This design was run with a modified .lib file in place of the original IHP SG13G2 PDK's. Gate delays, capacitances and power were changed (see the excerpt below), so these are not the results of the original IHP SG13G2. The PDK's .lef, .gds and wire RC files are unchanged.

**src/rtl/ps2_host_tx.sv**
```systemverilog
// ps2_host_tx: PS/2 host-to-device transmitter.
//
// Sends one command byte to the keyboard using the request-to-send handshake:
// hold the clock low, place the start bit, release the clock, then shift data
// bits out on each device falling clock edge. The device's ACK or NACK is
// reported with a one-cycle tx_done pulse. Both PS/2 lines are open-drain; the
// *_oe outputs pull a line low when 1, and the tristates are built at top level.
//
// Ports:
//   clk, resetn        system clock, asynchronous active-low reset
//   tx_data, tx_valid  command byte (LSB first) and request; accepted on tx_valid && tx_ready
//   tx_ready, busy     idle / transfer-in-progress, decoded from state
//   tx_done            one-cycle pulse at end of every transfer (including timeout)
//   tx_ack_ok          valid with tx_done: 1 = device ACK
//   tx_error           pulses with tx_done on NACK or timeout
//   ps2_clk_in/_data_in  raw asynchronous PS/2 lines
//   ps2_clk_oe/_data_oe  1 = pull the line low, 0 = release

module ps2_host_tx #(
  parameter int unsigned INHIBIT_CYCLES = 10000,
  parameter int unsigned TIMEOUT_CYCLES = 2000000
) (
  input  logic       clk,
  input  logic       resetn,
  input  logic [7:0] tx_data,
  input  logic       tx_valid,
  output logic       tx_ready,
  output logic       busy,
  output logic       tx_done,
  output logic       tx_ack_ok,
  output logic       tx_error,
  input  logic       ps2_clk_in,
  input  logic       ps2_data_in,
  output logic       ps2_clk_oe,
  output logic       ps2_data_oe
);

  localparam int unsigned InhW = (INHIBIT_CYCLES > 1) ? $clog2(INHIBIT_CYCLES) : 1;
  localparam int unsigned ToW  = (TIMEOUT_CYCLES > 1) ? $clog2(TIMEOUT_CYCLES) : 1;
  localparam logic [InhW-1:0] InhMax = InhW'(INHIBIT_CYCLES - 1);
  localparam logic [ToW-1:0]  ToMax  = ToW'(TIMEOUT_CYCLES - 1);

  typedef enum logic [2:0] {
    StIdle,
    StInhibit,
    StData,
    StParity,
    StStop,
    StAck,
    StWaitIdle
  } state_e;

  state_e          state_q, state_d;
  logic [InhW-1:0] inh_cnt_q, inh_cnt_d;
  logic [ToW-1:0]  to_cnt_q, to_cnt_d;
  logic [2:0]      bit_cnt_q, bit_cnt_d;
  logic [7:0]      shift_q, shift_d;
  logic            parity_q, parity_d;
  logic            ack_q, ack_d;
  logic            clk_oe_q, clk_oe_d;
  logic            data_oe_q, data_oe_d;
  logic            done_q, done_d;
  logic            ack_ok_q, ack_ok_d;
  logic            error_q, error_d;

  // Synchronizers; lines idle high, so reset to 1 to avoid a false falling edge.
  logic clk_meta_q, clk_sync_q, clk_prev_q;
  logic data_meta_q, data_sync_q;
  logic clk_fall;

  always_ff @(posedge clk or negedge resetn) begin
    if (!resetn) begin
      clk_meta_q  <= 1'b1;
      clk_sync_q  <= 1'b1;
      clk_prev_q  <= 1'b1;
      data_meta_q <= 1'b1;
      data_sync_q <= 1'b1;
    end else begin
      clk_meta_q  <= ps2_clk_in;
      clk_sync_q  <= clk_meta_q;
      clk_prev_q  <= clk_sync_q;
      data_meta_q <= ps2_data_in;
      data_sync_q <= data_meta_q;
    end
  end

  assign clk_fall = clk_prev_q & ~clk_sync_q;

  always_comb begin
    state_d   = state_q;
    inh_cnt_d = inh_cnt_q;
    to_cnt_d  = to_cnt_q;
    bit_cnt_d = bit_cnt_q;
    shift_d   = shift_q;
    parity_d  = parity_q;
    ack_d     = ack_q;
    clk_oe_d  = clk_oe_q;
    data_oe_d = data_oe_q;
    done_d    = 1'b0;
    ack_ok_d  = 1'b0;
    error_d   = 1'b0;

    unique case (state_q)
      StIdle: begin
        clk_oe_d  = 1'b0;
        data_oe_d = 1'b0;
        if (tx_valid) begin
          shift_d   = tx_data;
          parity_d  = ~^tx_data;
          clk_oe_d  = 1'b1;
          inh_cnt_d = '0;
          state_d   = StInhibit;
        end
      end

      StInhibit: begin
        if (inh_cnt_q == InhMax) begin
          // Start bit goes out as the clock is released: this is the RTS.
          clk_oe_d  = 1'b0;
          data_oe_d = 1'b1;
          to_cnt_d  = '0;
          bit_cnt_d = '0;
          state_d   = StData;
        end else begin
          inh_cnt_d = inh_cnt_q + InhW'(1);
        end
      end

      default: begin
        // Device-clocked phase, bounded by the timeout; timeout wins over an edge.
        to_cnt_d = to_cnt_q + ToW'(1);
        if (to_cnt_q == ToMax) begin
          to_cnt_d  = to_cnt_q;
          clk_oe_d  = 1'b0;
          data_oe_d = 1'b0;
          done_d    = 1'b1;
          error_d   = 1'b1;
          state_d   = StIdle;
        end else begin
          case (state_q)
            StData: begin
              if (clk_fall) begin
                data_oe_d = ~shift_q[bit_cnt_q];
                bit_cnt_d = bit_cnt_q + 3'd1;
                if (bit_cnt_q == 3'd7) begin
                  state_d = StParity;
                end
              end
            end
            StParity: begin
              if (clk_fall) begin
                data_oe_d = ~parity_q;
                state_d   = StStop;
              end
            end
            StStop: begin
              if (clk_fall) begin
                data_oe_d = 1'b0;
                state_d   = StAck;
              end
            end
            StAck: begin
              if (clk_fall) begin
                ack_d   = ~data_sync_q;
                state_d = StWaitIdle;
              end
            end
            StWaitIdle: begin
              if (clk_sync_q && data_sync_q) begin
                done_d   = 1'b1;
                ack_ok_d = ack_q;
                error_d  = ~ack_q;
                state_d  = StIdle;
              end
            end
            default: state_d = StIdle;
          endcase
        end
      end
    endcase
  end

  always_ff @(posedge clk or negedge resetn) begin
    if (!resetn) begin
      state_q   <= StIdle;
      inh_cnt_q <= '0;
      to_cnt_q  <= '0;
      bit_cnt_q <= '0;
      shift_q   <= '0;
      parity_q  <= 1'b0;
      ack_q     <= 1'b0;
      clk_oe_q  <= 1'b0;
      data_oe_q <= 1'b0;
      done_q    <= 1'b0;
      ack_ok_q  <= 1'b0;
      error_q   <= 1'b0;
    end else begin
      state_q   <= state_d;
      inh_cnt_q <= inh_cnt_d;
      to_cnt_q  <= to_cnt_d;
      bit_cnt_q <= bit_cnt_d;
      shift_q   <= shift_d;
      parity_q  <= parity_d;
      ack_q     <= ack_d;
      clk_oe_q  <= clk_oe_d;
      data_oe_q <= data_oe_d;
      done_q    <= done_d;
      ack_ok_q  <= ack_ok_d;
      error_q   <= error_d;
    end
  end

  assign tx_ready    = (state_q == StIdle);
  assign busy        = (state_q != StIdle);
  assign tx_done     = done_q;
  assign tx_ack_ok   = ack_ok_q;
  assign tx_error    = error_q;
  assign ps2_clk_oe  = clk_oe_q;
  assign ps2_data_oe = data_oe_q;

endmodule
```
**config.mk**
```make
export PLATFORM = ihp-sg13g2
export DESIGN_NAME = ps2_host_tx
export DESIGN_NICKNAME = d
export VERILOG_FILES = /design/src/rtl/ps2_host_tx.sv
export SDC_FILE = /design/constraint.sdc
export NUM_CORES = 1
export LEC_CHECK = 0
export BUFFER_PORTS_ARGS = -buffer_cell sg13g2_buf_4
export CAP_MARGIN = 20
export CORE_UTILIZATION = 55
export CTS_BUF_LIST = sg13g2_buf_16
export CTS_CLUSTER_DIAMETER = 200
export CTS_CLUSTER_SIZE = 6
export DETAILED_ROUTE_END_ITERATION = 6
export GPL_ROUTABILITY_DRIVEN = 1
export LIB_FILES = /design/modified/sg13g2_stdcell_typ_1p20V_25C.lib
export PLACE_DENSITY = 0.78
export SYNTH_ARGS = -nofsm -noshare
export SYNTH_HDL_FRONTEND = slang
export SYNTH_SLANG_ARGS = --single-unit
export TNS_END_PERCENT = 100
```
**constraint.sdc**
```tcl
create_clock -name clk -period 1.14 [get_ports clk]
set_clock_uncertainty 0.2 [all_clocks]
set_input_delay 0.171 -clock clk [delete_from_list [all_inputs] [get_ports clk]]
set_output_delay 0.171 -clock clk [all_outputs]
set_load 0.05 [all_outputs]
```
**ihp-sg13g2_excerpts/config.mk**
```make
# Excerpt of ihp-sg13g2/config.mk
# The design's config.mk overrides what is set with ?=.
export DONT_USE_CELLS += \
sg13g2_lgcp_1 \
sg13g2_sighold \
sg13g2_slgcp_1 \
sg13g2_dfrbp_2
export IO_PLACER_V ?= Metal2
export IO_PLACER_H ?= Metal3
export CORE_MARGIN ?= 17.5
export PLACE_DENSITY ?= 0.65
export MIN_ROUTING_LAYER    ?= Metal2
export MAX_ROUTING_LAYER    ?= Metal5
```
**ihp-sg13g2_excerpts/tech.lef**
```lef
# Excerpt of ihp-sg13g2/lef/sg13g2_tech.lef
LAYER Metal1
  TYPE ROUTING ;
  DIRECTION HORIZONTAL ;
  PITCH 0.42 ;
  WIDTH 0.16 ;
END Metal1
LAYER Metal2
  TYPE ROUTING ;
  DIRECTION VERTICAL ;
  PITCH 0.48 ;
  WIDTH 0.20 ;
END Metal2
LAYER Metal3
  TYPE ROUTING ;
  DIRECTION HORIZONTAL ;
  PITCH 0.42 ;
  WIDTH 0.20 ;
END Metal3
LAYER Metal4
  TYPE ROUTING ;
  DIRECTION VERTICAL ;
  PITCH 0.48 ;
  WIDTH 0.20 ;
END Metal4
LAYER Metal5
  TYPE ROUTING ;
  DIRECTION HORIZONTAL ;
  PITCH 0.42 ;
  WIDTH 0.20 ;
END Metal5
# Excerpt of ihp-sg13g2/lef/sg13g2_stdcell.lef
SITE CoreSite
  CLASS CORE ;
  SIZE 0.48 BY 3.78 ;
END CoreSite
```
**ihp-sg13g2_excerpts/setRC.tcl**
```tcl
# Excerpt of ihp-sg13g2/setRC.tcl
# kohm/um and pF/um, for estimates until the routed wires are extracted.
set_layer_rc -layer Metal2 -resistance 2.53519E-03 -capacitance 1.69121E-04
set_layer_rc -layer Metal3 -resistance 1.54329E-03 -capacitance 1.82832E-04
set_layer_rc -layer Metal4 -resistance 6.31424E-04 -capacitance 1.66454E-04
set_layer_rc -layer Metal5 -resistance 6.84051E-04 -capacitance 8.57431E-05
set_wire_rc -signal -resistance 2.07259E-03 -capacitance 1.73072E-04
set_wire_rc -clock -resistance 2.48603E-03 -capacitance 1.44812E-04
```
**ihp-sg13g2_excerpts/modified/cells.lib**
```liberty
/* Modified .lib (not the original IHP SG13G2 values) */
/* An excerpt, not the whole library; the values are the modified ones that the flow read. It holds,
   for a selection of cell families, the type with the most instances after synthesis of the first
   run. Some cells of the worst setup path after layout of the first run are included. Some of that
   path's arcs have their delay table, with only the index points near the path's slews and loads.
   Of an arc's conditions, only those that set its delay on the path are kept. The other tables are
   samples, cut to their first index points. Other cells, attributes and tables are omitted. */
/* /design/modified/sg13g2_stdcell_typ_1p20V_25C.lib (modified) */
library (sg13g2_stdcell_typ_1p20V_25C) {
  delay_model : table_lookup;
  capacitive_load_unit (1,pf);
  leakage_power_unit : "1pW";
  time_unit : "1ns";
  voltage_unit : "1V";
  input_threshold_pct_fall : 50;
  input_threshold_pct_rise : 50;
  nom_voltage : 1.2;
  output_threshold_pct_fall : 50;
  output_threshold_pct_rise : 50;
  slew_lower_threshold_pct_fall : 20;
  slew_lower_threshold_pct_rise : 20;
  slew_upper_threshold_pct_fall : 80;
  slew_upper_threshold_pct_rise : 80;
  power_lut_template (POWER_7x7ds1) {
    variable_1 : input_transition_time;
    variable_2 : total_output_net_capacitance;
  }
  lu_table_template (TIMING_DELAY_7x7ds1) {
    variable_1 : input_net_transition;
    variable_2 : total_output_net_capacitance;
  }
  power_lut_template (passive_POWER_7x1ds1) {
    variable_1 : input_transition_time;
  }
  cell (sg13g2_a21oi_1) {
    area : 9.072;
    cell_leakage_power : 100.74;
    pin (Y) {
      direction : "output";
      function : "!((A1*A2)+B1)";
      max_capacitance : 0.3;
      timing () {
        related_pin : "A1";
        timing_sense : negative_unate;
        timing_type : combinational;
        cell_fall (TIMING_DELAY_7x7ds1) {
          index_1 ("0.0186, 0.0966, 0.174");
          index_2 ("0.0234, 0.039, 0.0648");
          values ( \
            "0.081909, 0.120965, 0.185386", \
            "0.107535, 0.146944, 0.211345", \
            "0.130074, 0.171675, 0.236936" \
          );
        }
      }
    }
    pin (A1) {
      direction : "input";
      capacitance : 0.00232072;
      rise_capacitance : 0.00229916;
      fall_capacitance : 0.00234228;
    }
    pin (A2) {
      direction : "input";
      capacitance : 0.00234811;
      rise_capacitance : 0.00238378;
      fall_capacitance : 0.00231243;
    }
    pin (B1) {
      direction : "input";
      capacitance : 0.00221628;
      rise_capacitance : 0.00227058;
      fall_capacitance : 0.002162;
    }
  }
  cell (sg13g2_and4_1) {
    area : 14.5152;
    cell_leakage_power : 173.176;
    pin (X) {
      direction : "output";
      function : "(A*B*C*D)";
      max_capacitance : 0.3;
      timing () {
        related_pin : "A";
        timing_sense : positive_unate;
        timing_type : combinational;
        cell_rise (TIMING_DELAY_7x7ds1) {
          index_1 ("0.0186, 0.0966");
          index_2 ("0.001, 0.0234");
          values ( \
            "0.0978534, 0.169119", \
            "0.12372, 0.195575" \
          );
        }
      }
    }
    pin (A) {
      direction : "input";
      capacitance : 0.00232237;
      rise_capacitance : 0.00230927;
      fall_capacitance : 0.00233548;
    }
    pin (B) {
      direction : "input";
      capacitance : 0.00244587;
      rise_capacitance : 0.00247965;
      fall_capacitance : 0.00241208;
    }
    pin (C) {
      direction : "input";
      capacitance : 0.00244137;
      rise_capacitance : 0.00248427;
      fall_capacitance : 0.00239846;
    }
    pin (D) {
      direction : "input";
      capacitance : 0.00244917;
      rise_capacitance : 0.00250132;
      fall_capacitance : 0.002397;
    }
  }
  cell (sg13g2_buf_1) {
    area : 7.2576;
    cell_leakage_power : 90.4599;
    pin (X) {
      direction : "output";
      function : "A";
      max_capacitance : 0.3;
    }
    pin (A) {
      direction : "input";
      capacitance : 0.00239919;
      rise_capacitance : 0.00243029;
      fall_capacitance : 0.00236809;
    }
  }
  cell (sg13g2_buf_2) {
    area : 9.072;
    pin (X) {
      direction : "output";
      function : "A";
      max_capacitance : 0.6;
      timing () {
        related_pin : "A";
        timing_sense : positive_unate;
        timing_type : combinational;
        cell_fall (TIMING_DELAY_7x7ds1) {
          index_1 ("0.0966, 0.174");
          index_2 ("0.001, 0.0468");
          values ( \
            "0.0749431, 0.123315", \
            "0.0933101, 0.143148" \
          );
        }
      }
    }
    pin (A) {
      direction : "input";
      capacitance : 0.00277642;
      rise_capacitance : 0.00282278;
      fall_capacitance : 0.00273005;
    }
  }
  cell (sg13g2_dfrbpq_1) {
    area : 48.9888;
    cell_leakage_power : 602.409;
    pin (Q) {
      direction : "output";
      function : "IQ";
      max_capacitance : 0.3;
      timing () {
        related_pin : "CLK";
        timing_sense : non_unate;
        timing_type : rising_edge;
        cell_fall (TIMING_DELAY_7x7ds1) {
          index_1 ("0.0186, 0.0966, 0.174");
          index_2 ("0.001, 0.0234, 0.039");
          values ( \
            "0.0848568, 0.115015, 0.134052", \
            "0.105542, 0.135769, 0.154882", \
            "0.119447, 0.149659, 0.16875" \
          );
        }
      }
    }
    pin (CLK) {
      direction : "input";
      capacitance : 0.00249271;
      rise_capacitance : 0.00267242;
      fall_capacitance : 0.00228306;
      internal_power () {
        rise_power (passive_POWER_7x1ds1) {
          index_1 ("0.0186, 0.0966");
          values ( \
            "0.0125934, 0.012153" \
          );
        }
      }
    }
    pin (D) {
      direction : "input";
      capacitance : 0.00127766;
      rise_capacitance : 0.00126858;
      fall_capacitance : 0.00128675;
    }
    pin (RESET_B) {
      direction : "input";
      capacitance : 0.00457799;
      rise_capacitance : 0.00458693;
      fall_capacitance : 0.00457054;
    }
    ff (IQ,IQN) {
      clear : "RESET_B'";
      clocked_on : "CLK";
      next_state : "D";
    }
  }
  cell (sg13g2_inv_1) {
    area : 5.4432;
    cell_leakage_power : 36.5419;
    pin (Y) {
      direction : "output";
      function : "!(A)";
      max_capacitance : 0.3;
      timing () {
        related_pin : "A";
        timing_sense : negative_unate;
        timing_type : combinational;
        cell_rise (TIMING_DELAY_7x7ds1) {
          index_1 ("0.0186, 0.0966, 0.174");
          index_2 ("0.001, 0.0234");
          values ( \
            "0.0164518, 0.0679175", \
            "0.0318667, 0.101903", \
            "0.0395674, 0.128824" \
          );
        }
      }
    }
    pin (A) {
      direction : "input";
      capacitance : 0.0031542;
      rise_capacitance : 0.00321112;
      fall_capacitance : 0.00309728;
    }
  }
  cell (sg13g2_mux2_1) {
    area : 18.144;
    cell_leakage_power : 211.852;
    pin (X) {
      direction : "output";
      function : "(!S*A0)+(S*A1)";
      max_capacitance : 0.3;
      timing () {
        related_pin : "S";
        timing_sense : negative_unate;
        timing_type : combinational;
        when : "(A0 * !A1)";
        cell_fall (TIMING_DELAY_7x7ds1) {
          index_1 ("0.0966, 0.174, 0.3294");
          index_2 ("0.001, 0.0234");
          values ( \
            "0.0997554, 0.138038", \
            "0.112094, 0.150309", \
            "0.129794, 0.168063" \
          );
        }
      }
      internal_power () {
        related_pin : "S";
        rise_power (POWER_7x7ds1) {
          index_1 ("0.0186, 0.0966, 0.174");
          index_2 ("0.001, 0.0234, 0.039");
          values ( \
            "0.0123444, 0.012862, 0.0128994", \
            "0.0122202, 0.0127116, 0.012791", \
            "0.0121778, 0.0125728, 0.0126566" \
          );
        }
      }
    }
    pin (A0) {
      direction : "input";
      capacitance : 0.00291958;
      rise_capacitance : 0.00296416;
      fall_capacitance : 0.00287498;
    }
    pin (A1) {
      direction : "input";
      capacitance : 0.00302884;
      rise_capacitance : 0.00307325;
      fall_capacitance : 0.00298444;
    }
    pin (S) {
      direction : "input";
      capacitance : 0.00530283;
      rise_capacitance : 0.00535142;
      fall_capacitance : 0.00525423;
    }
  }
  cell (sg13g2_nand2_1) {
    area : 7.2576;
    cell_leakage_power : 64.184;
    pin (Y) {
      direction : "output";
      function : "!(A*B)";
      max_capacitance : 0.3;
      timing () {
        related_pin : "A";
        timing_sense : negative_unate;
        timing_type : combinational;
        cell_rise (TIMING_DELAY_7x7ds1) {
          index_1 ("0.0186, 0.0966");
          index_2 ("0.001, 0.0234, 0.039");
          values ( \
            "0.0156754, 0.0599336, 0.0897662", \
            "0.0301569, 0.089364, 0.120261" \
          );
        }
      }
    }
    pin (A) {
      direction : "input";
      capacitance : 0.00277049;
      rise_capacitance : 0.00281053;
      fall_capacitance : 0.00273045;
    }
    pin (B) {
      direction : "input";
      capacitance : 0.002859;
      rise_capacitance : 0.00297219;
      fall_capacitance : 0.00274579;
    }
  }
  cell (sg13g2_nor2_1) {
    area : 7.2576;
    cell_leakage_power : 56.388;
    pin (Y) {
      direction : "output";
      function : "!(A+B)";
      max_capacitance : 0.3;
      internal_power () {
        related_pin : "B";
        rise_power (POWER_7x7ds1) {
          index_1 ("0.0186, 0.0966");
          index_2 ("0.001, 0.0234, 0.039");
          values ( \
            "0.0021685, 0.0025741, 0.00257653", \
            "0.00208752, 0.0023282, 0.00236268" \
          );
        }
      }
    }
    pin (A) {
      direction : "input";
      capacitance : 0.0031319;
      rise_capacitance : 0.00310255;
      fall_capacitance : 0.00316126;
    }
    pin (B) {
      direction : "input";
      capacitance : 0.00300663;
      rise_capacitance : 0.00308255;
      fall_capacitance : 0.0029307;
    }
  }
  cell (sg13g2_nor3_1) {
    area : 9.072;
    pin (Y) {
      direction : "output";
      function : "!(A+B+C)";
      max_capacitance : 0.3;
      timing () {
        related_pin : "C";
        timing_sense : negative_unate;
        timing_type : combinational;
        cell_rise (TIMING_DELAY_7x7ds1) {
          index_1 ("0.0186, 0.0966");
          index_2 ("0.001, 0.0234");
          values ( \
            "0.0302335, 0.140747", \
            "0.0439604, 0.156926" \
          );
        }
      }
    }
    pin (A) {
      direction : "input";
      capacitance : 0.00310131;
      rise_capacitance : 0.00305923;
      fall_capacitance : 0.00314337;
    }
    pin (B) {
      direction : "input";
      capacitance : 0.00311293;
      rise_capacitance : 0.00310303;
      fall_capacitance : 0.00312284;
    }
    pin (C) {
      direction : "input";
      capacitance : 0.00298572;
      rise_capacitance : 0.00306547;
      fall_capacitance : 0.00290598;
    }
  }
  cell (sg13g2_o21ai_1) {
    area : 9.072;
    cell_leakage_power : 106.378;
    pin (Y) {
      direction : "output";
      function : "!((A1+A2)*B1)";
      max_capacitance : 0.3;
      timing () {
        related_pin : "A1";
        timing_sense : negative_unate;
        timing_type : combinational;
        cell_rise (TIMING_DELAY_7x7ds1) {
          index_1 ("0.0186, 0.0966");
          index_2 ("0.001, 0.0234");
          values ( \
            "0.0688467, 0.230336", \
            "0.0982087, 0.263713" \
          );
        }
      }
    }
    pin (A1) {
      direction : "input";
      capacitance : 0.00259609;
      rise_capacitance : 0.00266742;
      fall_capacitance : 0.00252477;
    }
    pin (A2) {
      direction : "input";
      capacitance : 0.00257226;
      rise_capacitance : 0.00271621;
      fall_capacitance : 0.00242832;
    }
    pin (B1) {
      direction : "input";
      capacitance : 0.00247142;
      rise_capacitance : 0.00254071;
      fall_capacitance : 0.00240212;
    }
  }
  cell (sg13g2_or3_1) {
    area : 12.7008;
    cell_leakage_power : 149.965;
    pin (X) {
      direction : "output";
      function : "(A+B+C)";
      max_capacitance : 0.3;
      timing () {
        related_pin : "A";
        timing_sense : positive_unate;
        timing_type : combinational;
        cell_fall (TIMING_DELAY_7x7ds1) {
          index_1 ("0.0186, 0.0966");
          index_2 ("0.001, 0.0234, 0.039");
          values ( \
            "0.123657, 0.193355, 0.228577", \
            "0.148775, 0.218617, 0.254171" \
          );
        }
      }
    }
    pin (A) {
      direction : "input";
      capacitance : 0.00264611;
      rise_capacitance : 0.00265691;
      fall_capacitance : 0.00263533;
    }
    pin (B) {
      direction : "input";
      capacitance : 0.00257818;
      rise_capacitance : 0.00261567;
      fall_capacitance : 0.0025407;
    }
    pin (C) {
      direction : "input";
      capacitance : 0.00245114;
      rise_capacitance : 0.00254938;
      fall_capacitance : 0.00235292;
    }
  }
  cell (sg13g2_xnor2_1) {
    area : 14.5152;
    cell_leakage_power : 134.389;
    pin (Y) {
      direction : "output";
      function : "!(A^B)";
      max_capacitance : 0.3;
      timing () {
        related_pin : "A";
        timing_sense : non_unate;
        timing_type : combinational;
        cell_rise (TIMING_DELAY_7x7ds1) {
          index_1 ("0.0186, 0.0966, 0.174");
          index_2 ("0.001, 0.0234, 0.039");
          values ( \
            "0.0299179, 0.102528, 0.151991", \
            "0.0450658, 0.120221, 0.169883", \
            "0.054476, 0.135502, 0.185594" \
          );
        }
      }
    }
    pin (A) {
      direction : "input";
      capacitance : 0.00511583;
      rise_capacitance : 0.00514603;
      fall_capacitance : 0.00508563;
    }
    pin (B) {
      direction : "input";
      capacitance : 0.00463036;
      rise_capacitance : 0.00464975;
      fall_capacitance : 0.00461098;
    }
  }
}
```
The following results are with the modified .lib, not the original.
# Word-level counts from Yosys, hierarchy flattened
# Cells that the tools add are included.
[op_classes]
addsub = 3
multipliers = 0
div = 0
n_lt_le_gt_ge = 1
eq_ne = 19
shifts = 0
mux = 47
n_bitwise = 9
reduce_logical = 18
[ops]
columns = ["operator", "count"]
rows = [
  ["2-to-1 mux 21 bit", 2],
  ["one-hot mux 21 bit (2 select lines)", 1],
  ["2-to-1 mux 3 bit", 13],
  ["!= test 5 x 4 -> 1 bit (second input constant)", 6],
  ["2-to-1 mux 14 bit", 2],
  ["one-hot mux 14 bit (2 select lines)", 1],
  ["adder 21 x 1 -> 21 bit (second input constant)", 1],
  ["equality test 21 bit (second input constant)", 1],
  ["2-to-1 mux 1 bit", 21],
  ["one-hot mux 3 bit (5 select lines)", 1],
  ["adder 14 x 1 -> 14 bit (second input constant)", 1],
  ["equality test 14 bit (second input constant)", 1],
  ["equality test 3 bit (second input constant)", 4],
  ["one-hot mux 3 bit (2 select lines)", 2],
  ["AND reduction 5 bit", 2],
  ["inverter 1 bit", 8],
  ["AND reduction 8 bit", 1],
  ["XNOR reduction 8 bit", 1],
  ["equality test 3 x 2 -> 1 bit (second input constant)", 2],
  ["!= test 2 bit (second input constant)", 3],
  ["AND reduction 3 bit", 2],
  ["nonzero test 2 bit", 3],
  ["nonzero test 3 bit", 2],
  ["nonzero test 6 bit", 1],
  ["13 further kinds", 15],
]
[word_totals]
regBits = 61
latchBits = 0
ramBits = 0
mem_bits_ro = 0
input_bits = 13
output_inout_bits = 7
elab_cells = 114
mem_count = 0

# Depth between registers and ports, before layout
# Gate-level depths: netlist of the first run.
[depth]
depth_word = 7
mapped_depth = 8

# Worst setup path after synthesis of the first run
# Ideal clock, no wire load.
[synth_timing]
path_kind = "register to register"
from = "register to_cnt_q[3]"
to = "register to_cnt_q[20]"
setup_time_ns = 0.064
arrival_time_ns = 0.822
required_ns = 0.876
setup_slack_ns = 0.053
path_stages_with_launch = 7
path_buffers = 1
path_cell_list = "dfrbpq_1 nand4_1 or4_1 buf_4 or3_1 nor4_1 mux2_1"
[synth_via]
elab_chain_cells = 3
elab_cells_between_ends = 6
classes_between = "1 x add/sub; 2 x eq/ne; 2 x mux; 1 x reduce/logical"
[synth_rtl]
columns = ["item", "line", "source"]
rows = [
  ["from (decl)", "55", "logic [ToW-1:0] to_cnt_q, to_cnt_d;"],
  ["from (signal assigned)", "200", "to_cnt_q <= to_cnt_d;"],
  ["adder 21 x 1 -> 21 bit or equality test 21 bit (tied branches)", "131, 132", ""],
  ["2-to-1 mux 21 bit or != test 2 x 1 -> 1 bit (tied branches)", "-", ""],
  ["one-hot mux 21 bit (2 select lines) or AND reduction 3 bit (tied branches)", "-", ""],
]
# Several ways; a longest one is shown, not always the timed one. The select of a mux whose other input is x is not followed.
# A chain may end at the register's enable or synchronous reset.

# Worst setup path in the final report of the first run
[layout_timing]
from = "register inh_cnt_q[4]"
to = "register to_cnt_q[17]"
[layout_via]
elab_chain_cells = 3
[layout_rtl]
columns = ["item", "line", "source"]
rows = [
  ["from (decl)", "54", "logic [InhW-1:0] inh_cnt_q, inh_cnt_d;"],
  ["from (signal assigned)", "199", "inh_cnt_q <= inh_cnt_d;"],
  ["equality test 14 bit", "117", "if (inh_cnt_q == InhMax) begin"],
  ["!= test 2 bit (no line)", "-", ""],
  ["AND reduction 3 bit (no line)", "-", ""],
]
# No other way between the ends.

# Cells and area after synthesis of the first run, for the excerpt's cell types
[synth_cell_usage]
columns = ["cell_type", "count", "total_area_um2"]
rows = [
  ["dfrbpq_1", 61, 2988.3],
  ["nor2_1", 49, 355.6],
  ["mux2_1", 28, 508.0],
  ["inv_1", 25, 136.1],
  ["nand2_1", 20, 145.2],
  ["a21oi_1", 16, 145.2],
  ["nor3_1", 15, 136.1],
  ["o21ai_1", 14, 127.0],
  ["buf_1", 13, 94.3],
  ["xnor2_1", 12, 174.2],
  ["or3_1", 9, 114.3],
  ["and4_1", 2, 29.0],
  ["buf_2", 2, 18.1],
  ["types not in the excerpt (17)", 96, 1094.0],
  ["total", 362, 6065.5],
]

# Slew, load and delay along the final worst setup path of the first run
# With extracted wires. A load is pins plus wire; the timer also models wire resistance, so a delay can differ from the table's value at that load.
[layout_path_start]
path_kind = "register to register"
launch_clk_at_ns = 0.1538
[layout_path_arcs]
columns = ["cell_type", "arc", "edge_in_out", "wire_delay_in_ns", "in_slew_ns", "fanout", "load_cap_pF", "cell_delay_ns"]
rows = [
  ["dfrbpq_1", "CLK to Q", "rise to fall", 0.0000, 0.0162, 5, 0.0199, 0.1096],
  ["or3_1", "A to X", "fall to fall", 0.0002, 0.0379, 3, 0.0135, 0.1688],
  ["nor3_1", "C to Y", "fall to rise", 0.0001, 0.0608, 2, 0.0106, 0.0857],
  ["a21oi_1", "A1 to Y", "rise to fall", 0.0001, 0.0923, 6, 0.0310, 0.1246],
  ["buf_2", "A to X", "fall to fall", 0.0010, 0.1173, 8, 0.0335, 0.1142],
  ["nor4_1", "B to Y", "fall to rise", 0.0003, 0.0500, 1, 0.0093, 0.1213],
  ["mux2_1", "S to X", "rise to fall", 0.0001, 0.1156, 1, 0.0056, 0.1105],
]
[layout_capture]
arrival_time_ns = 0.9905
required_ns = 1.0338
setup_slack_ns = 0.0434

The following results are with the modified .lib, not the original.
==> results of run 1 <==
-- cell usage after synthesis --
library cell / number
sg13g2_buf_2: 2
sg13g2_or3_1: 9
sg13g2_nand3_1: 9
sg13g2_nor3_1: 15
sg13g2_xor2_1: 5
sg13g2_buf_1: 13
sg13g2_buf_4: 2
sg13g2_nand2_1: 20
sg13g2_a22oi_1: 1
sg13g2_nor4_1: 17
sg13g2_nand2b_1: 6
sg13g2_mux4_1: 2
sg13g2_or4_1: 1
sg13g2_nand3b_1: 3
sg13g2_and4_1: 2
sg13g2_and2_1: 2
sg13g2_nor4_2: 1
sg13g2_nand4_1: 10
sg13g2_a221oi_1: 5
sg13g2_nor2b_1: 21
sg13g2_inv_1: 25
sg13g2_or3_2: 1
sg13g2_or2_1: 6
sg13g2_o21ai_1: 14
sg13g2_mux2_1: 28
sg13g2_a21oi_1: 16
sg13g2_dfrbpq_1: 61
sg13g2_xnor2_1: 12
sg13g2_a21o_1: 4
sg13g2_nor2_1: 49
-- per-stage QoR --
stage	instance area, sq um	TNS [ps]
global placement	6560	0
global route	8090	-49.6
detailed placement	6560	0
finish	8090	0
CTS	8050	0
floorplan	6070	0
-- area by class of cell --
cell class	count	area, sq um	share of cell area (%)
Clock inverter	3	16.3	0.202
Inverter	25	136	1.68
Sequential cell	61	2990	36.9
Multi-Input combinational cell	259	2810	34.7
Timing Repair Buffer	110	1370	16.9
Clock buffer	17	771	9.53
-- worst paths after layout --
path / to / from
max in group asynchronous: inh_cnt_q[2] / resetn
max: to_cnt_q[17] / inh_cnt_q[4]
min reg2reg: inh_cnt_q[12] / inh_cnt_q[11]
min in group asynchronous: bit_cnt_q[2] / resetn
min: inh_cnt_q[12] / inh_cnt_q[11]
max reg2reg: to_cnt_q[17] / inh_cnt_q[4]
-- logic make-up (layout without fill, tap and decap cells) --
family / count (synthesis) / after routing / synth area share [%]
AO/OA/AOI/OAI: 40 / 40 / 6.70
XOR/XNOR: 17 / 17 / 4.07
multiplexers: 30 / 30 / 9.63
AND/OR/NAND/NOR: 172 / 172 / 25.8
buffers and inverters: 42 / 155 / 4.58
flip-flops: 61 / 61 / 49.3
-- power groups by stage --
stage / clock network, uW / logic (uW) / registers (uW)
floorplan: 0 / 1080 / 4510
global placement: 0 / 1400 / 4540
detailed placement: 0 / 1460 / 4560
CTS: 2990 / 1890 / 4520
global route: 3100 / 2130 / 4610
finish: 2980 / 2000 / 4560
-- worst max-delay path, delay by kind of cell (launching register included) --
kind / cells / cell delay [ps]
flops: 1 / 110
compound gates: 1 / 120
simple gates: 3 / 380
mux: 1 / 110
buf+inv: 1 / 110
-- state kept, by name (all words and copies together) (netlist names), 3 cells and up --
register,cells
to_cnt_q,21
state_q,3
inh_cnt_q,14
shift_q,8
bit_cnt_q,3
-- metal layers --
layer   share of wire (%)  vias up
Metal1                  -     1533
Metal2                 55     1436
Metal3                 36      190
Metal4                8.5        0
Metal5                  0        -
-- what timing repair did --
action	in CTS	in global routing
hold endpoints to repair	36	0
hold buffers	43	0
endpoints found under the setup margin	0	9
gates resized for setup	0	4
setup buffers	0	3
==> reports/summary.log, run 1 <==
qor: status.run_status complete, but fails checks
qor: status.violations max-fanout violations
qor: drt.metal3_wirelength 4600 um
qor: power.power_total 9530 uW
qor: power.power.sequential.fraction 47.8%
qor: sta.report.final.hold_viol_count 0
qor: die.initial_core_utilization 56.8%
qor: sta.slew_headroom 88.9%
qor: clocking.clk_pin_slew_worst_paths 20 ps
qor: die.fp.dieH 140 um
qor: drt.route.final.wire_length 12700 um
qor: sta.final_hold_slack 3.01 ps
qor: sta.layout_worst_path_cycle_share 96.2%
qor: global_routing.overflow 0
qor: power.vdd_drop_max 9730 uV
qor: global_routing.grt_use_metal4 0.0951%
qor: cells_and_area.layout.cells.most_common sg13g2_dfrbpq_1
qor: clocking.cts_tree built
qor: global_routing.grt_max_degree 17
qor: sta.finalSetupViolations 0
qor: logic_synthesis.synth.avg_cell_area 16.8 sq um
qor: setup_path.crit_path_start_kind flip-flop
qor: die.tap-cell-count 0
qor: logic_synthesis.synth_seq_cells 61
qor: placement.hpwl 7450 um
qor: placement.port_buffers 19
qor: cells_and_area.design.final.nets 487
qor: setup_path.crit_path_top_delay_cell sg13g2_or3_1
qor: logic_synthesis.synthesis.area 6070 sq um
qor: drt.detailed_route_wire_length_per_cell 26.8 um
qor: global_routing.wire_length_of_the_first_global_routing_pass 20100 um
qor: drt.remaining_drc_errors 0
qor: power.cell_internal_pwr 7580 uW
qor: sta.final_max_slew_viol_count 0
qor: power.share_clk_of_total_power 31.3%
qor: setup_path.worst-setup-path-type reg -> reg
qor: cells_and_area.post_route_cells_drive_above_1_share 11.2%
qor: placement.post-place-cells 409
qor: drt.final_antenna_net_count 0
qor: drt.detailedRoute.firstIterationViolations 282
qor: worst_hold_path.hold_crit_class reg -> reg
qor: logic_synthesis.synth.top_cells.by_area sg13g2_dfrbpq_1 (49%), sg13g2_mux2_1 (8.4%), sg13g2_nor2_1 (5.9%)
qor: global_routing.global_route.peak_usage_layer Metal2
qor: clocking.clkSinkCount 61
qor: logic_synthesis.synth_top_cell_by_area sg13g2_dfrbpq_1
qor: setup_path.critical_path.endpoint_type flip-flop
qor: die.die_area 19600 sq um
qor: sta.worst_slew_pin_slew 278 ps
qor: die.die_width 140 um
qor: logic_synthesis.synth-seq-area-share 49.3%
qor: global_routing.antenna_violations_before_repair 0
qor: global_routing.groute.layer.metal3.usage 11.7%
qor: setup_path.slowest_delay 170 ps
qor: setup_path.crit_arrival 990 ps
qor: logic_synthesis.postSynthNetCount 375
qor: die.design.core.area 10700 sq um
qor: die.placementRows 27
qor: sta.final.min_clock_period 1100 ps
qor: placement.gp_routability_congestion 0.497
qor: setup_path.cp_cell_sequence or3_1 > nor3_1 > a21oi_1 > buf_2 > nor4_1 > mux2_1
qor: cells_and_area.num_antenna_cells 0
qor: cells_and_area.final_cell_count_no_fill 475
qor: sta.fanout_violations 1
qor: logic_synthesis.yosys.cell_types.count 30
qor: placement.pre_cts_ws 73.8 ps
qor: global_routing.grtUsageTotal 9.20%
qor: setup_path.count_of_cells_along_the_worst_register_to_register_path 6
qor: cells_and_area.final_cell_mix sg13g2_dfrbpq_1 (61), sg13g2_nor2_1 (49), sg13g2_dlygate4sd3_1 (43)
qor: clocking.root_buffer sg13g2_buf_16
qor: logic_synthesis.post_synth_inst_count 362
qor: logic_synthesis.synth_top_area_share 49.3%
qor: sta.max_freq 912 MHz
qor: clocking.cts-root-to-sink-buffers 2
qor: setup_path.timing.reg2reg.setup_slack 40 ps
qor: clocking.h-tree-depth 4
qor: power.power-per-cell-area 1180 nW/um^2
qor: cells_and_area.fin_util 75.7%
qor: setup_path.worst-endpoint-required 1030 ps
qor: global_routing.number_of_global_route_vias_before_repair 3045
qor: clocking.clock_latency 160 ps
qor: power.comb_power_share 20.9%
qor: drt.wl_metal2 7030 um
qor: drt.routed_via_density 6.65
qor: global_routing.metal2_use_gr 26.9%
qor: clocking.number_of_buffers_created_by_cts 17
qor: power.switching_share 20.5%
qor: cells_and_area.final.fill_count 408
qor: drt.detailroute.via_count 3159
qor: die.boundaryPins 20
qor: setup_path.critical_path.max_fanout 8
qor: run.drv_cap 0
qor: drt.detail_route.first_pass.iterations 5
qor: worst_hold_path.hold-path-cell-count 3
qor: power.cellLeakagePower 0.217 uW
qor: sta.final.setup.worst_slack 43.4 ps
qor: power.total_switching_power 1960 uW
qor: drt.routed-wl-metal4 1090 um
qor: logic_synthesis.synthesis.yosys.warnings 1
qor: cells_and_area.synthToLayoutAreaGrowth 33.4%
No activity file was read; power rests on OpenSTA's default activity.
==> inputs of run 2 (changes only) <==
--- a/config.mk
+++ b/config.mk
@@ -5,12 +5,13 @@
 export SDC_FILE = /design/constraint.sdc
 export NUM_CORES = 1
 export LEC_CHECK = 0
+export ABC_AREA = 1
 export BUFFER_PORTS_ARGS = -buffer_cell sg13g2_buf_4
 export CAP_MARGIN = 20
-export CORE_UTILIZATION = 55
+export CORE_UTILIZATION = 54
 export CTS_BUF_LIST = sg13g2_buf_16
 export CTS_CLUSTER_DIAMETER = 200
-export CTS_CLUSTER_SIZE = 6
+export CTS_CLUSTER_SIZE = 8
 export DETAILED_ROUTE_END_ITERATION = 6
 export GPL_ROUTABILITY_DRIVEN = 1
 export LIB_FILES = /design/modified/sg13g2_stdcell_typ_1p20V_25C.lib
The following results are with the modified .lib, not the original.
==> run 2 against run 1 <==
  * Total power shrank 27%
  * First-iteration DRC count shrank 7.4%
  * The flow finishes with violations (negative hold slack, max-fanout violations)
  * Via count shrank 8.9%
  * Sequential power shrank 22%
  * Count of clock-buffer cells in the layout is the same
  * Fmax grew 0.48%
  * Non-clock buffer count shrank 7
  * Synthesized area shrank 6.2%
==> reports/summary.log, run 2 <==
qor: clocking.h-tree-depth 4 [unchanged]
qor: clocking.clock_latency 160 ps [about the same]
qor: setup_path.path_buf_inv 4 [+3]
qor: setup_path.crit_path_top_delay_cell sg13g2_dlygate4sd3_1
qor: cells_and_area.register_area 2990 sq um [unchanged]
qor: sta.final_hold_slack -0.325 ps [-3.34 ps]
qor: drt.detail_route.first_pass.iterations 4 [-1]
qor: placement.port_buffers 19 [unchanged]
qor: sta.worst_slew_pin_slew 168 ps [-110 ps]
qor: cells_and_area.reg.largest.list to_cnt_q: 21 flops, inh_cnt_q: 14 flops, shift_q: 8 flops
qor: sta.final.min_clock_period 1090 ps [-5.26 ps]
qor: logic_synthesis.synth_seq_cells 61 [unchanged]
qor: drt.detailroute.via_count 2879 [-8.9%]
qor: setup_path.worst-endpoint-required 1030 ps [about the same]
qor: placement.pre_cts_ws 104 ps [+30.1 ps]
qor: power.cell_internal_pwr 5990 uW [-21%]
qor: setup_path.slowest_delay 280 ps [+110 ps]
qor: cells_and_area.multiInputGateArea 2360 sq um [-16%]
qor: sta.slew_headroom 93.3% [+4.4 points]
qor: logic_synthesis.synth_top_area_share 52.5% [+3.3 points]
qor: cells_and_area.largest_register_ffs 21 [unchanged]
qor: clocking.clk_pin_slew_worst_paths 20 ps [about the same]
qor: die.initial_core_utilization 56.6% [-0.19 points]
qor: worst_hold_path.hold_path.startpoint state_q[2]
qor: power.switching_share 14.3% [-6.3 points]
qor: clocking.number_of_buffers_created_by_cts 17 [unchanged]
qor: global_routing.wire_length_of_the_first_global_routing_pass 18000 um [-11%]
qor: drt.routed-wl-metal4 461 um [-58%]
qor: drt.routed_via_density 5.95 [-11%]
qor: setup_path.critical_path.max_fanout 6 [-2]
qor: setup_path.critical-path-top-cell-by-count sg13g2_nor2_2
qor: global_routing.overflow 0 [unchanged]
qor: drt.route.final.wire_length 10900 um [-14%]
qor: cells_and_area.final_cell_count_no_fill 484 [+1.9%]
qor: sta.final_max_slew_viol_count 0 [unchanged]
qor: logic_synthesis.post-synth-top-count-cell sg13g2_dfrbpq_1
qor: logic_synthesis.post_synth_inst_count 365 [+0.83%]
qor: power.vdd_drop_max 30200 uV [+210%]
qor: cells_and_area.post_route_cells_drive_above_1_share 15.1% [+3.9 points]
qor: status.run_status complete, but fails checks
qor: clocking.cts_tree built
qor: drt.metal3_wirelength 4080 um [-11%]
qor: global_routing.number_of_global_route_vias_before_repair 2903 [-4.7%]
qor: die.tap-cell-count 0 [unchanged]
qor: placement.postPlaceCellArea 6060 sq um [-7.6%]
qor: setup_path.worst_r2r_endpoint shift_q[2]
qor: cells_and_area.fin_util 78.7% [+3.0 points]
qor: power.total_switching_power 998 uW [-49%]
qor: sta.final.setup.worst_slack 48.6 ps [+5.26 ps]
qor: worst_hold_path.worstHoldEndpoint state_q[2]
qor: sta.finalSetupViolations 0 [unchanged]
qor: die.fp.dieH 138 um [-1.7%]
qor: die.design.core.area 10000 sq um [-5.9%]
qor: cells_and_area.design.final.nets 496 [+1.8%]
qor: drt.detailed_route_wire_length_per_cell 22.5 um [-16%]
qor: drt.highest_layer_used_for_signal_routing Metal5
qor: die.die_area 18900 sq um [-3.4%]
qor: die.die_width 138 um [-1.7%]
qor: cells_and_area.num_antenna_cells 0 [unchanged]
qor: power.cellLeakagePower 0.190 uW [-12%]
qor: power.power-per-cell-area 884 nW/um^2 [-25%]
qor: setup_path.worst-setup-path-type reg -> reg
qor: setup_path.path_delay_family buffers and inverters
qor: sta.max_freq 916 MHz [+0.48%]
qor: cells_and_area.max_flop_register to_cnt_q
qor: setup_path.count_of_cells_along_the_worst_register_to_register_path 8 [+2]
qor: worst_hold_path.hold_crit_class reg -> reg
qor: global_routing.antenna_violations_before_repair 0 [unchanged]
qor: clocking.root_buffer sg13g2_buf_16
qor: run.drv_cap 0 [unchanged]
qor: setup_path.critical_path.endpoint_type flip-flop
qor: cells_and_area.final_area 7910 sq um [-2.2%]
qor: placement.hpwl 6660 um [-11%]
qor: status.violations negative hold slack, max-fanout violations
qor: drt.final_antenna_net_count 0 [unchanged]
qor: logic_synthesis.synthesis.area 5690 sq um [-6.2%]
qor: logic_synthesis.synthesis.yosys.warnings 1 [unchanged]
qor: global_routing.grt_max_degree 17 [unchanged]
qor: logic_synthesis.yosys.cell_types.count 29 [-3.3%]
qor: logic_synthesis.synth_flop_cell sg13g2_dfrbpq_1
qor: cells_and_area.final.fill_count 374 [-8.3%]
qor: drt.wl_metal2 6340 um [-9.8%]
qor: power.power.sequential.fraction 50.9% [+3.1 points]
qor: setup_path.regToRegStartpoint state_q[2]
qor: setup_path.crit_path_start_kind flip-flop
qor: clocking.cts-root-to-sink-buffers 2 [unchanged]
qor: logic_synthesis.synth_top_cell_by_area sg13g2_dfrbpq_1
qor: logic_synthesis.postSynthNetCount 378 [+0.80%]
qor: global_routing.grtUsageTotal 8.30% [-0.91 points]
qor: power.comb_power_share 6.4% [-14 points]
qor: drt.remaining_drc_errors 0 [unchanged]
qor: sta.layout_worst_path_cycle_share 95.7% [-0.46 points]
qor: power.share_clk_of_total_power 42.6% [+11 points]
qor: placement.post-place-cells 398 [-2.7%]
qor: logic_synthesis.synthTopCellsByCount sg13g2_dfrbpq_1 (61), sg13g2_nor2_1 (58), sg13g2_inv_1 (46)
qor: setup_path.crit_arrival 980 ps [about the same]
qor: cells_and_area.final_cell_mix sg13g2_dfrbpq_1 (61), sg13g2_dlygate4sd3_1 (61), sg13g2_nor2_1 (58)
qor: sta.report.final.hold_viol_count 1 [+1]
qor: worst_hold_path.hold-path-cell-count 2 [-1]
qor: drt.detailedRoute.firstIterationViolations 261 [-7.4%]
qor: sta.fanout_violations 1 [unchanged]
qor: setup_path.timing.reg2reg.setup_slack 50 ps [about the same]
qor: die.placementRows 26 [-3.7%]
qor: logic_synthesis.synth-seq-area-share 52.5% [+3.3 points]
qor: clocking.clkSinkCount 61 [unchanged]
qor: logic_synthesis.synth.avg_cell_area 15.6 sq um [-7.0%]
qor: die.boundaryPins 20 [unchanged]
qor: logic_synthesis.synth.top_cells.by_area sg13g2_dfrbpq_1 (53%), sg13g2_nor2_1 (7.4%), sg13g2_nor3_1 (5.3%)
qor: placement.gp_routability_congestion 0.476 [-4.1%]
qor: setup_path.cp_cell_sequence nor2_2 > inv_4 > nor2_2 > inv_1 > nor2_2 > buf_8 > mux2_1 > dlygate4sd3_1
qor: cells_and_area.synthToLayoutAreaGrowth 39.0%
run 2: cell count changes in the layout (fill, tap and decap cells not counted), sizes merged, moves of 17 or more:
cell	change
buf	-25
dlygate4sd3	+18
nand2	+17
nor4	-17
inv	+26
mux2	-20
nor2	+18
nor3	+23
run 2: per-layer routing:
metal | up-vias | GRT usage [%]
Metal2 | 1303 | 23.6
Metal5 | - | 0
Metal3 | 92 | 11.2
Metal4 | 2 | 0
Metal1 | 1482 | -
run 2: worst max-delay path by stage:
| stage | start | endpoint | slack [ps] | cells past startpoint |
|---|---|---|---|---|
| 3_5_place_dp | to_cnt_q[1] | state_q[1] | 100 | 11 |
| 3_3_place_gp | to_cnt_q[1] | state_q[1] | 110 | 11 |
| 4_1_cts | state_q[0] | inh_cnt_q[3] | 40 | 9 |
| 2_1_floorplan | state_q[2] | inh_cnt_q[13] | 50 | 11 |
| 5_1_grt | state_q[0] | inh_cnt_q[3] | -4 | 9 |
| 6_report | state_q[2] | shift_q[2] | 50 | 8 |
run 2: area by class of cell:
type                            instances  share of cell area (%)
Clock inverter                          3                   0.207
Clock buffer                           17                    9.75
Timing Repair Buffer                  103                    18.6
Inverter                               51                    3.76
Sequential cell                        61                    37.8
Multi-Input combinational cell        249                    29.9
run 2: through the flow:
stage | power (uW) | setup TNS (ps)
6_report | 6990 | 0
5_1_grt | 7150 | -4.31
4_1_cts | 6970 | 0
3_5_place_dp | 3820 | 0
3_3_place_gp | 3810 | 0
2_1_floorplan | 3710 | 0
run 2: what timing repair did:
action | 4_1_cts | 5_1_grt
endpoints found under the hold margin | 57 | 0
setup buffers | 0 | 5
endpoints found under the setup margin | 0 | 3
gates resized for setup | 0 | 1
hold buffers | 61 | 0
run 2: power by group through the flow:
stage | clock network [uW] | logic (uW) | registers [uW]
floorplan | 0 | 144 | 3570
global placement | 0 | 226 | 3580
detailed placement | 0 | 232 | 3580
CTS | 2980 | 433 | 3560
global route | 3090 | 489 | 3570
finish | 2980 | 451 | 3560
run 2: cells by family after synthesis:
| group | count (synthesis) | synth area share [%] |
|---|---|---|
| DFF | 61 | 52.5 |
| AOI/OAI and AO/OA | 42 | 7.02 |
| muxes | 8 | 2.55 |
| and+or+nand+nor | 187 | 28.8 |
| buffers and inverters | 55 | 6.03 |
| xor gates and xnor gates | 12 | 3.06 |
run 2: tightest hold or removal path, stage by stage, from the launching register on:
cell             delay (ps)
sg13g2_dfrbpq_1         120
sg13g2_nand2_1           30
sg13g2_nand2_1           30
==> inputs of run 3 (changes only) <==
--- a/config.mk
+++ b/config.mk
@@ -5,10 +5,9 @@
 export SDC_FILE = /design/constraint.sdc
 export NUM_CORES = 1
 export LEC_CHECK = 0
-export ABC_AREA = 1
 export BUFFER_PORTS_ARGS = -buffer_cell sg13g2_buf_4
 export CAP_MARGIN = 20
-export CORE_UTILIZATION = 54
+export CORE_UTILIZATION = 55
 export CTS_BUF_LIST = sg13g2_buf_16
 export CTS_CLUSTER_DIAMETER = 200
 export CTS_CLUSTER_SIZE = 8
@@ -16,6 +15,7 @@
 export GPL_ROUTABILITY_DRIVEN = 1
 export LIB_FILES = /design/modified/sg13g2_stdcell_typ_1p20V_25C.lib
 export PLACE_DENSITY = 0.78
+export SETUP_SLACK_MARGIN = 0.1
 export SYNTH_ARGS = -nofsm -noshare
 export SYNTH_HDL_FRONTEND = slang
 export SYNTH_SLANG_ARGS = --single-unit
The following results are with the modified .lib, not the original.
==> run 3 against run 2 <==
  * The flow finishes with violations (max-fanout violations)
  * First-iteration DRC count grew 93%
  * Worst hold slack improved by 6.7 ps
  * Register-to-register slack about the same
  * Largest cell class is now multi-input gates
==> reports/summary.log, run 3 (synthesis gave the netlist of run 1 again) <==
qor: cells_and_area.layout.cells.most_common sg13g2_buf_1
qor: power.switching_share 22.4% [+8.1 points]
qor: global_routing.antenna_violations_before_repair 0 [unchanged]
qor: clocking.root_buffer sg13g2_buf_16
qor: die.initial_core_utilization 56.8% [+0.19 points]
qor: drt.wl_metal2 8950 um [+41%]
qor: sta.fanout_violations 1 [unchanged]
qor: power.share_clk_of_total_power 29.9% [-13 points]
qor: cells_and_area.final_cell_mix sg13g2_buf_1 (62), sg13g2_dfrbpq_1 (52), sg13g2_nor2_1 (45), sg13g2_dlygate4sd3_1 (45), sg13g2_mux2_1 (28)
qor: run.drv_cap 0 [unchanged]
qor: cells_and_area.post_route_cells_drive_above_1_share 21.3% [+6.2 points]
qor: global_routing.overflow 0 [unchanged]
qor: clocking.h-tree-depth 4 [unchanged]
qor: setup_path.crit_arrival 980 ps [about the same]
qor: clocking.cts_tree built
qor: cells_and_area.num_antenna_cells 0 [unchanged]
qor: drt.detailedRoute.firstIterationViolations 505 [+93%]
qor: cells_and_area.design.final.nets 533 [+7.5%]
qor: die.tap-cell-count 0 [unchanged]
qor: clocking.number_of_buffers_created_by_cts 17 [unchanged]
qor: cells_and_area.final.fill_count 287 [-23%]
qor: global_routing.grtUsageTotal 9.90% [+1.6 points]
qor: cells_and_area.max_flop_register to_cnt_q
qor: global_routing.number_of_global_route_vias_before_repair 3259 [+12%]
qor: status.run_status complete, but fails checks
qor: sta.final_max_slew_viol_count 0 [unchanged]
qor: placement.postPlaceCellArea 6600 sq um [+9.0%]
qor: sta.setup_total_negative_slack 0 ps [unchanged]
qor: placement.hpwl 7500 um [+13%]
qor: setup_path.critical_path.max_fanout 8 [+2]
qor: drt.route.final.wire_length 16200 um [+49%]
qor: sta.worst_slew_pin_slew 237 ps [+69.8 ps]
qor: cells_and_area.synthToLayoutAreaGrowth 47.8%
qor: clocking.clock_latency 160 ps [about the same]
qor: clocking.clk_pin_slew_worst_paths 20 ps [about the same]
qor: power.vdd_drop_max 9150 uV [-70%]
qor: drt.final_antenna_net_count 0 [unchanged]
qor: worst_hold_path.hold_crit_class reg -> reg
qor: sta.slew_headroom 90.5% [-2.8 points]
qor: placement.pre_cts_ws 39.6 ps [-64.3 ps]
qor: die.fp.dieH 140 um [+1.7%]
qor: sta.final.setup.worst_slack 48.9 ps [+0.232 ps]
qor: setup_path.worst-setup-path-type reg -> reg
qor: power.comb_power_share 25.3% [+19 points]
qor: power.power.sequential.fraction 44.8% [-6.1 points]
qor: drt.highest_layer_used_for_signal_routing Metal4
qor: power.power-per-cell-area 1140 nW/um^2 [+29%]
qor: die.design.core.area 10700 sq um [+6.3%]
qor: power.power_total 10200 uW [+46%]
qor: die.placementRows 27 [+3.8%]
qor: cells_and_area.final_area 8960 sq um [+13%]
qor: placement.gp_routability_congestion 0.494 [+3.6%]
qor: sta.max_freq 916 MHz [about the same]
qor: cells_and_area.largest_register_ffs 21 [unchanged]
qor: die.die_width 140 um [+1.7%]
qor: setup_path.worst-endpoint-required 1030 ps [about the same]
qor: setup_path.crit_path_start_kind flip-flop
qor: status.violations max-fanout violations
qor: drt.metal3_wirelength 5510 um [+35%]
qor: placement.port_buffers 19 [unchanged]
qor: drt.detailroute.via_count 3632 [+26%]
qor: die.boundaryPins 20 [unchanged]
qor: drt.routed_via_density 6.97 [+17%]
qor: clocking.clkSinkCount 61 [unchanged]
qor: global_routing.grt_max_degree 17 [unchanged]
qor: global_routing.wire_length_of_the_first_global_routing_pass 21500 um [+20%]
qor: drt.remaining_drc_errors 0 [unchanged]
qor: drt.routed-wl-metal4 1790 um [+290%]
qor: sta.setup_repair_after_global_routing_missed_its_margin true
qor: cells_and_area.reg.largest.list to_cnt_q: 21 flops, inh_cnt_q: 14 flops, shift_q: 8 flops
qor: drt.detailed_route_wire_length_per_cell 31.2 um [+38%]
qor: sta.layout_worst_path_cycle_share 95.7% [about the same]
qor: power.cellLeakagePower 0.192 uW [+0.78%]
qor: drt.detail_route.first_pass.iterations 5 [+1]
qor: sta.final.min_clock_period 1090 ps [-0.232 ps]
qor: clocking.cts-root-to-sink-buffers 2 [unchanged]
qor: die.die_area 19600 sq um [+3.5%]
qor: power.cell_internal_pwr 7910 uW [+32%]
qor: power.total_switching_power 2280 uW [+130%]
qor: sta.finalSetupViolations 0 [unchanged]
qor: sta.report.final.hold_viol_count 0 [-1]
qor: setup_path.critical_path.endpoint_type flip-flop
==> run 3: power groups by stage <==
stage	Clock, uW	Sequential [uW]	Combinational [uW]
final	3050	4560	2580
after global routing	3170	4610	2740
after CTS	2990	4500	2060
after detailed placement	0	4550	1490
after global placement	0	4530	1450
after floorplan	0	4510	1080
==> run 3: final timing paths <==
path	endpoint	cells after the start	slack, ps	from
worst max-delay path	to_cnt_q[12]	8	50	inh_cnt_q[5]
worst min-delay path	to_cnt_q[1]	2	6	to_cnt_q[1]
worst max register to register	to_cnt_q[12]	8	50	inh_cnt_q[5]
worst min register to register	to_cnt_q[1]	2	6	to_cnt_q[1]
max in group asynchronous	inh_cnt_q[3]	4	190	resetn
min in group asynchronous	ps2_data_oe	2	250	resetn
==> run 3: cell type report <==
| type | count | area [sq um] | share of cell area [%] |
|---|---|---|---|
| clock buffers | 17 | 771 | 8.60 |
| flip-flops and latches | 61 | 3000 | 33.5 |
| inverters | 25 | 138 | 1.54 |
| multi-input cells | 259 | 3070 | 34.2 |
| clock inverters | 3 | 16.3 | 0.182 |
| repair buffers | 156 | 1970 | 21.9 |
==> run 3: through the flow <==
stage / utilization, % / hold slack (ps) / std cells
after global routing: 83.9 / 17.4 / 521
after detailed placement: 61.8 / -99.3 / 414
after global placement: 61.8 / -100 / 414
final: 83.9 / 6.36 / 521
after floorplan: - / -100 / 362
after CTS: 77.1 / 0.408 / 487
==> run 3: timing repair <==
action                                  4_1_cts  5_1_grt
pin swaps                                    11       26
endpoints found under the setup margin       35       53
gates resized for setup                      18       65
hold buffers                                 44        2
endpoints found under the hold margin        38        1
setup buffers                                 9       33
==> run 3: per-layer routing <==
metal	up-vias	global-route usage (%)
Metal1	1621	-
Metal2	1760	28.7
Metal3	251	11.9
Metal4	0	1.28
Metal5	-	0
==> run 3: critical path: stages (launching register included) <==
cell	delay, ps
sg13g2_dfrbpq_2	100
sg13g2_or3_1	150
sg13g2_buf_1	60
sg13g2_buf_2	60
sg13g2_nor3_2	60
sg13g2_a21oi_2	90
sg13g2_buf_8	90
sg13g2_or3_2	160
sg13g2_a21oi_2	70
